==> config.mk <==
export PLATFORM = ihp-sg13g2
export DESIGN_NAME = lcd_cmd_sequencer_flat
export DESIGN_NICKNAME = d
export VERILOG_FILES = /design/src/rtl/lcd_cmd_sequencer_pkg.sv /design/src/rtl/lcd_cmd_sequencer_if.sv /design/src/rtl/lcd_cmd_sequencer_sync_fifo.sv /design/src/rtl/lcd_cmd_sequencer.sv /design/src/flat_wrapper.sv
export SDC_FILE = /design/constraint.sdc
export NUM_CORES = 1
export LEC_CHECK = 0
export BUFFER_PORTS_ARGS = -buffer_cell sg13g2_buf_2
export CAP_MARGIN = 20
export CORE_MARGIN = 18
export CORE_UTILIZATION = 62
export CTS_BUF_LIST = sg13g2_buf_8 sg13g2_buf_16
export CTS_CLUSTER_DIAMETER = 200
export DETAILED_ROUTE_END_ITERATION = 10
export PLACE_DENSITY = 0.92
export SLEW_MARGIN = 20
export SYNTH_ARGS = -nofsm -noshare
export SYNTH_HDL_FRONTEND = slang
export SYNTH_SLANG_ARGS = --single-unit
==> constraint.sdc <==
create_clock -name iCLK -period 2.4 [get_ports iCLK]
set_input_delay 0.24 -clock iCLK [delete_from_list [all_inputs] [get_ports iCLK]]
set_output_delay 0.24 -clock iCLK [all_outputs]
set_load 0.1 [all_outputs]
==> src/rtl/lcd_cmd_sequencer_pkg.sv <==
// rtl/lcd_cmd_sequencer_pkg.sv - HD44780 opcodes, init ROM and sequencer state encoding
package lcd_pkg;

  localparam logic [7:0] CMD_CLEAR    = 8'h01;
  localparam logic [7:0] CMD_HOME     = 8'h02;
  localparam logic [7:0] CMD_HOME_ALT = 8'h03;
  localparam logic [7:0] CMD_ENTRY    = 8'h06;
  localparam logic [7:0] CMD_DISP_ON  = 8'h0C;
  localparam logic [7:0] CMD_FUNC_SET = 8'h38;
  localparam logic [7:0] CMD_DDRAM_L1 = 8'h80;
  localparam logic [7:0] CMD_DDRAM_L2 = 8'hC0;

  localparam int INIT_LEN = 5;

  localparam logic [2:0] S_PWRUP = 3'd0;
  localparam logic [2:0] S_IDLE  = 3'd1;
  localparam logic [2:0] S_SETUP = 3'd2;
  localparam logic [2:0] S_EN_HI = 3'd3;
  localparam logic [2:0] S_WAIT  = 3'd4;

  typedef struct packed {
    logic       rs;
    logic [7:0] data;
  } lcd_word_t;

  function automatic logic [7:0] init_word(input logic [2:0] idx);
    case (idx)
      3'd0:    return CMD_FUNC_SET;
      3'd1:    return CMD_DISP_ON;
      3'd2:    return CMD_CLEAR;
      3'd3:    return CMD_ENTRY;
      default: return CMD_DDRAM_L1;
    endcase
  endfunction

  // Clear and home need the long settle; anything with RS=1 is data and never does.
  function automatic logic is_long_cmd(input lcd_word_t w);
    return !w.rs && (w.data == CMD_CLEAR || w.data == CMD_HOME || w.data == CMD_HOME_ALT);
  endfunction

endpackage

==> src/rtl/lcd_cmd_sequencer_if.sv <==
// rtl/lcd_cmd_sequencer_if.sv - write-FIFO side and LCD pin side of the sequencer
interface lcd_cmd_sequencer_if #(
  parameter int FIFO_DEPTH = 16
);
  localparam int LW = $clog2(FIFO_DEPTH) + 1;

  logic [8:0]    iWR_DATA;
  logic          iWR_EN;
  logic          oFULL;
  logic          oOVF;
  logic [LW-1:0] oLEVEL;
  logic          oINIT_DONE;
  logic          oBUSY;
  logic [7:0]    LCD_DATA;
  logic          LCD_RS;
  logic          LCD_RW;
  logic          LCD_EN;

  modport master (
    output iWR_DATA, iWR_EN,
    input  oFULL, oOVF, oLEVEL, oINIT_DONE, oBUSY, LCD_DATA, LCD_RS, LCD_RW, LCD_EN
  );

  modport slave (
    input  iWR_DATA, iWR_EN,
    output oFULL, oOVF, oLEVEL, oINIT_DONE, oBUSY, LCD_DATA, LCD_RS, LCD_RW, LCD_EN
  );
endinterface

==> src/rtl/lcd_cmd_sequencer_sync_fifo.sv <==
// rtl/lcd_cmd_sequencer_sync_fifo.sv - single-clock FIFO with level count and sticky overflow
module sync_fifo #(
  parameter int WIDTH = 9,
  parameter int DEPTH = 16
) (
  input  logic                       clk,
  input  logic                       rst,
  input  logic                       push,
  input  logic [WIDTH-1:0]           din,
  input  logic                       pop,
  output logic [WIDTH-1:0]           dout,
  output logic                       full,
  output logic                       empty,
  output logic [$clog2(DEPTH):0]     level,
  output logic                       ovf
);
  localparam int AW = $clog2(DEPTH);

  logic [WIDTH-1:0] mem [DEPTH];
  logic [AW-1:0]    wr_ptr;
  logic [AW-1:0]    rd_ptr;
  logic             accept;
  logic             take;

  assign full   = (level == (AW+1)'(DEPTH));
  assign empty  = (level == '0);
  assign dout   = mem[rd_ptr];
  assign take   = pop && !empty;
  // A pop at the same edge frees the slot the full-FIFO push lands in.
  assign accept = push && (!full || take);

  always_ff @(posedge clk or posedge rst) begin
    if (rst) begin
      wr_ptr <= '0;
      rd_ptr <= '0;
      level  <= '0;
      ovf    <= 1'b0;
    end else begin
      if (accept) wr_ptr <= wr_ptr + 1'b1;
      if (take)   rd_ptr <= rd_ptr + 1'b1;
      case ({accept, take})
        2'b10:   level <= level + 1'b1;
        2'b01:   level <= level - 1'b1;
        default: level <= level;
      endcase
      if (push && !accept) ovf <= 1'b1;
    end
  end

  always_ff @(posedge clk) begin
    if (accept) mem[wr_ptr] <= din;
  end

endmodule

==> src/rtl/lcd_cmd_sequencer.sv <==
// rtl/lcd_cmd_sequencer.sv - buffered HD44780 writer: power-up init, then drains queued RS+byte words
module lcd_cmd_sequencer #(
  parameter int CLK_DIVIDE = 16,
  parameter int FIFO_DEPTH = 16,
  parameter int INIT_DLY   = 750000,
  parameter int SHORT_DLY  = 2000,
  parameter int LONG_DLY   = 82000,
  parameter int DLY_W      = 20
) (
  input  logic              iCLK,
  input  logic              iRST,
  lcd_cmd_sequencer_if.slave bus
);
  import lcd_pkg::*;

  localparam int LW = $clog2(FIFO_DEPTH) + 1;

  localparam logic [DLY_W-1:0] PWRUP_LAST = DLY_W'(INIT_DLY - 1);
  localparam logic [DLY_W-1:0] EN_LAST    = DLY_W'(CLK_DIVIDE - 1);
  localparam logic [DLY_W-1:0] SHORT_LAST = DLY_W'(SHORT_DLY - 1);
  localparam logic [DLY_W-1:0] LONG_LAST  = DLY_W'(LONG_DLY - 1);

  logic [2:0]       state;
  logic [DLY_W-1:0] cnt;
  logic [2:0]       init_idx;
  logic             init_done;
  lcd_word_t        cur;
  logic             lcd_en;

  logic             pop;
  logic [8:0]       head;
  logic             fifo_full;
  logic             fifo_empty;
  logic             fifo_ovf;
  logic [LW-1:0]    fifo_level;
  logic [DLY_W-1:0] wait_last;

  assign pop       = (state == S_IDLE) && init_done && !fifo_empty;
  assign wait_last = is_long_cmd(cur) ? LONG_LAST : SHORT_LAST;

  sync_fifo #(
    .WIDTH (9),
    .DEPTH (FIFO_DEPTH)
  ) u_fifo (
    .clk   (iCLK),
    .rst   (iRST),
    .push  (bus.iWR_EN),
    .din   (bus.iWR_DATA),
    .pop   (pop),
    .dout  (head),
    .full  (fifo_full),
    .empty (fifo_empty),
    .level (fifo_level),
    .ovf   (fifo_ovf)
  );

  always_ff @(posedge iCLK or posedge iRST) begin
    if (iRST) begin
      state     <= S_PWRUP;
      cnt       <= '0;
      init_idx  <= '0;
      init_done <= 1'b0;
      cur       <= '0;
      lcd_en    <= 1'b0;
    end else begin
      case (state)
        S_PWRUP: begin
          if (cnt == PWRUP_LAST) begin
            cnt      <= '0;
            cur.rs   <= 1'b0;
            cur.data <= init_word(3'd0);
            state    <= S_SETUP;
          end else begin
            cnt <= cnt + 1'b1;
          end
        end
        S_IDLE: begin
          if (pop) begin
            cur   <= lcd_word_t'(head);
            state <= S_SETUP;
          end
        end
        S_SETUP: begin
          lcd_en <= 1'b1;
          cnt    <= '0;
          state  <= S_EN_HI;
        end
        S_EN_HI: begin
          if (cnt == EN_LAST) begin
            lcd_en <= 1'b0;
            cnt    <= '0;
            state  <= S_WAIT;
          end else begin
            cnt <= cnt + 1'b1;
          end
        end
        S_WAIT: begin
          if (cnt == wait_last) begin
            cnt <= '0;
            // Init words chain straight into the next setup; the queue is only served from idle.
            if (!init_done && init_idx != 3'(INIT_LEN - 1)) begin
              init_idx <= init_idx + 3'd1;
              cur.rs   <= 1'b0;
              cur.data <= init_word(init_idx + 3'd1);
              state    <= S_SETUP;
            end else begin
              init_done <= 1'b1;
              state     <= S_IDLE;
            end
          end else begin
            cnt <= cnt + 1'b1;
          end
        end
        default: begin
          lcd_en <= 1'b0;
          state  <= S_IDLE;
        end
      endcase
    end
  end

  assign bus.oFULL      = fifo_full;
  assign bus.oOVF       = fifo_ovf;
  assign bus.oLEVEL     = fifo_level;
  assign bus.oINIT_DONE = init_done;
  assign bus.oBUSY      = (state != S_IDLE) || !fifo_empty;
  assign bus.LCD_DATA   = cur.data;
  assign bus.LCD_RS     = cur.rs;
  assign bus.LCD_RW     = 1'b0;
  assign bus.LCD_EN     = lcd_en;

endmodule

==> src/flat_wrapper.sv <==
// flat-port wrapper written by rule: the top's interface ports become plain ports
module lcd_cmd_sequencer_flat import lcd_pkg::*;
#(
  parameter int CLK_DIVIDE = 16,
  parameter int FIFO_DEPTH = 16,
  parameter int INIT_DLY   = 750000,
  parameter int SHORT_DLY  = 2000,
  parameter int LONG_DLY   = 82000,
  parameter int DLY_W      = 20
)
  (iCLK, iRST, bus_iWR_DATA, bus_iWR_EN, bus_oFULL, bus_oOVF, bus_oLEVEL, bus_oINIT_DONE, bus_oBUSY, bus_LCD_DATA, bus_LCD_RS, bus_LCD_RW, bus_LCD_EN);
  lcd_cmd_sequencer_if #(.FIFO_DEPTH(FIFO_DEPTH)) bus_i ();
  input  logic iCLK;
  input  logic iRST;
  input wire logic [$bits(bus_i.iWR_DATA)-1:0] bus_iWR_DATA;
  input wire logic [$bits(bus_i.iWR_EN)-1:0] bus_iWR_EN;
  output wire logic [$bits(bus_i.oFULL)-1:0] bus_oFULL;
  output wire logic [$bits(bus_i.oOVF)-1:0] bus_oOVF;
  output wire logic [$bits(bus_i.oLEVEL)-1:0] bus_oLEVEL;
  output wire logic [$bits(bus_i.oINIT_DONE)-1:0] bus_oINIT_DONE;
  output wire logic [$bits(bus_i.oBUSY)-1:0] bus_oBUSY;
  output wire logic [$bits(bus_i.LCD_DATA)-1:0] bus_LCD_DATA;
  output wire logic [$bits(bus_i.LCD_RS)-1:0] bus_LCD_RS;
  output wire logic [$bits(bus_i.LCD_RW)-1:0] bus_LCD_RW;
  output wire logic [$bits(bus_i.LCD_EN)-1:0] bus_LCD_EN;
  assign bus_i.iWR_DATA = bus_iWR_DATA;
  assign bus_i.iWR_EN = bus_iWR_EN;
  assign bus_oFULL = bus_i.oFULL;
  assign bus_oOVF = bus_i.oOVF;
  assign bus_oLEVEL = bus_i.oLEVEL;
  assign bus_oINIT_DONE = bus_i.oINIT_DONE;
  assign bus_oBUSY = bus_i.oBUSY;
  assign bus_LCD_DATA = bus_i.LCD_DATA;
  assign bus_LCD_RS = bus_i.LCD_RS;
  assign bus_LCD_RW = bus_i.LCD_RW;
  assign bus_LCD_EN = bus_i.LCD_EN;
  lcd_cmd_sequencer #(.CLK_DIVIDE(CLK_DIVIDE), .FIFO_DEPTH(FIFO_DEPTH), .INIT_DLY(INIT_DLY), .SHORT_DLY(SHORT_DLY), .LONG_DLY(LONG_DLY), .DLY_W(DLY_W)) u_core (.iCLK(iCLK), .iRST(iRST), .bus(bus_i));
endmodule
==> metrics.md <==
| Metric | Value |
|---|---|
| PortBufs | 30 |
| H-tree depth | 5 |
| DRC Markers | 0 |
| Final period utilization | 83.60% |
| Status | complete, but fails checks |
| Grt Metal4 use | 0.4238% |
| Tmin final | 2.006 ns |
| Final setup fails | 0 |
| Peak supply drop | 9289 uV |
| Data arrival time of the worst path | 2.25 ns |
| Synth warn | 1 |
| Number of detailed-route iterations in the first pass | 4 |
| Most common cell after layout, fill and taps aside | dfrbpq_1 |
| GPL Wtd Cong | 0.4585 |
| Post-route setup TNS | 0 ns |
| Share of cells above drive strength 1 | 10.93% |
| Yosys cell types | 39 |
| Final Power | 11290 uW |
| Post-layout util | 71.97% |
| Worst hold path type | in -> reg |
| Root buf cell | buf_8 |
| Die area | 42080 um2 |
| Register area share after synthesis | 53.87% |
| # Max-Cap Violations | 0 |
| Mean Syn Cell Area | 23.24 um2 |
| Clock Latency Late Sink | 0.37 ns |
| Finished Layout Cells | 979 |
| Pwr dens | 559.7 nW/um2 |
| Pre-CTS setup slack | 0.5303 ns |
| Max-slew violations | 0 |
| ANT cells | 0 |
| Worst-Margin Slew | 0.3832 ns |
| Final setup margin | 0.3937 ns |
| Post-Synthesis Cells | 763 |
| Fin nets | 990 |
| Post_cts resized | 0 |
| Clock tree buffer depth | 3 |
| RSZ-0062 raised after global routing | false |
| WL/cell | 31.37 um |
| DR vias/cell | 6.529 |
| CP endpoint kind | register |
| FF+latch count, synth | 195 |
| N_taps | 0 |
| Largest cells by area after synthesis | dfrbpq_1 54%, mux2_1 17%, mux4_1 7.7% |
| Metal3 Track Usage GR | 14.52% |
| Failing checks | max-fanout violations |
| Placed cells | 927 |
| Fin. Hold Viols | 0 |
| LEAKAGE | 0.6414 uW |
| Area Overhead vs Synth | 13.72% |
| Skew final | 0.003822 ns |
| First-pass GRT wire length | 47650 um |
| Antenna violations before repair | 0 |
| DIE WIDTH | 205.1 um |
| Clk sink count | 195 |
| FILL cells | 1100 |
| Global routing's busiest layer | Metal2 |
| CTS buffer count | 49 |
| Core footprint | 28020 um2 |
| Die H | 205.1 um |
| Post-CTS setup buffers | 0 |
| Vias in the first global route | 6652 |
| WP data required | 2.65 ns |
| Setup crit start kind | register |
| Worst Path Max Fanout | 8 |
| Metal2 GRT Util | 25.98% |
| CTS tree | built |
| Area leader, netlist | dfrbpq_1 |
| Initial DRC count | 401 |
| CTS clk-pin slew, worst paths | 0.03 ns |
| Fmax | 0.4984 GHz |
| Post-synthesis cell area | 17730 um2 |
| Initial Util | 63.29% |
| Gr usage total | 9.893% |
| CP Class | reg -> reg |
| Detailed placement HPWL | 21960 um |
| Cell Rows | 44 |
| Slew HR | 84.72% |
| Num ports | 32 |
| Largest net degree at the start of global routing | 17 |
| Max-fanout violation count | 1 |
| CTS Hold Bufs | 0 |
| DR vias | 6392 |
| Antenna Nets Post-Route | 0 |
| Share of the synthesized area in the top cell type | 53.87% |
| Detailed Route WL | 30710 um |
| Grt ovf | 0 |
| Most frequent cells in the layout | 195 x dfrbpq_1, 168 x mux2_1, 144 x tiehi |
## synth_stat cells
library cell / number
nand4_1: 12
buf_1: 36
nor4_1: 3
nor4_2: 6
a21oi_2: 1
buf_8: 12
a22oi_1: 9
a21o_1: 1
a21oi_1: 12
nand3_1: 19
dfrbpq_1: 195
nor2_1: 42
buf_4: 17
nand2b_1: 8
inv_2: 1
and3_1: 5
buf_2: 15
mux4_1: 36
mux2_1: 168
tiehi: 1
inv_1: 15
nor3_2: 4
or4_1: 2
or2_1: 3
nor2_2: 1
and4_1: 2
xor2_1: 16
and2_1: 15
o21ai_1: 16
nor3_1: 16
tielo: 1
nor2b_1: 11
nand2_1: 28
a221oi_1: 5
nand2b_2: 1
nand3b_1: 5
nand2_2: 4
xnor2_1: 17
nor2b_2: 2
## cell families after synthesis
| family | synth area share [%] |
|---|---|
| mux | 24.92 |
| flops | 53.87 |
| simple gates | 10.15 |
| buf+inv | 5.730 |
| compound gates | 2.546 |
| xor+xnor | 2.701 |
| other cells | 0.08185 |
## worst paths after layout
path,from,endpoint,slack [ns],depth (start not counted)
worst max-delay path,u_core.state[1]$_DFFE_PP0P_,u_core.u_fifo.mem[1][7]$_DFFE_PP_,0.39,7
worst min-delay path,bus_iWR_EN,u_core.u_fifo.level[4]$_DFFE_PP0P_,0.08,3
worst max register to register,u_core.state[1]$_DFFE_PP0P_,u_core.u_fifo.mem[1][7]$_DFFE_PP_,0.39,7
worst min register to register,u_core.u_fifo.ovf$_DFFE_PP0P_,u_core.u_fifo.ovf$_DFFE_PP0P_,0.29,1
max in group asynchronous,iRST,u_core.cnt[16]$_DFFE_PP0P_,1.51,5
min in group asynchronous,iRST,u_core.cnt[15]$_DFFE_PP0P_,0.19,2
## registers in the layout (all words and copies together) (netlist names)
register and cells:
u_core.u_fifo.mem 144, u_core.cnt 20, u_core.bus.LCD_DATA 8, u_core.u_fifo.level 5
u_core.u_fifo.rd_ptr 4, u_core.u_fifo.wr_ptr 4, u_core.init_idx 3, u_core.state 3
u_core.bus.LCD_EN 1, u_core.bus.LCD_RS 1, u_core.bus.oINIT_DONE 1, u_core.u_fifo.ovf 1
## critical path: stages (launching register included)
cell	delay (ns)
dfrbpq_1	0.23
nor2b_2	0.08
nand3b_1	0.25
a21oi_2	0.22
nand3b_1	0.31
nor2b_1	0.33
buf_1	0.25
mux2_1	0.22
## layer usage
metal | vias to the layer above | wire (um) | part of all wire (%)
Metal1 | 3183 | - | -
Metal2 | 2998 | 16570 | 54
Metal3 | 209 | 12780 | 42
Metal4 | 2 | 1340 | 4.4
Metal5 | - | 29 | 0.094
## power breakdown
group / total (uW) / internal [uW] / switching [uW]
combinational: 1760 / 1040 / 723
sequential: 6570 / 6070 / 497
clock: 2960 / 1980 / 979
total: 11300 / 9090 / 2200
## layout make-up
| class | count | area [um2] | area share, % |
|---|---|---|---|
| clock buffer | 49 | 1504 | 7.458 |
| clock inverter | 3 | 16.33 | 0.08097 |
| inverter | 16 | 88.91 | 0.4408 |
| multi-input combinational | 470 | 7151 | 35.46 |
| sequential | 195 | 9553 | 47.37 |
| tie | 145 | 1052 | 5.218 |
| timing repair buffer | 101 | 802.0 | 3.977 |
## through the flow
stage	hold WS, ns	cell area [um2]
after CTS	0.05374	20170
after floorplan	0.2798	18770
after global routing	0.05887	20170
after global placement	0.2742	18650
after detailed placement	0.2831	18650
final	0.07522	20170
No activity file was read; power rests on OpenSTA's default activity.
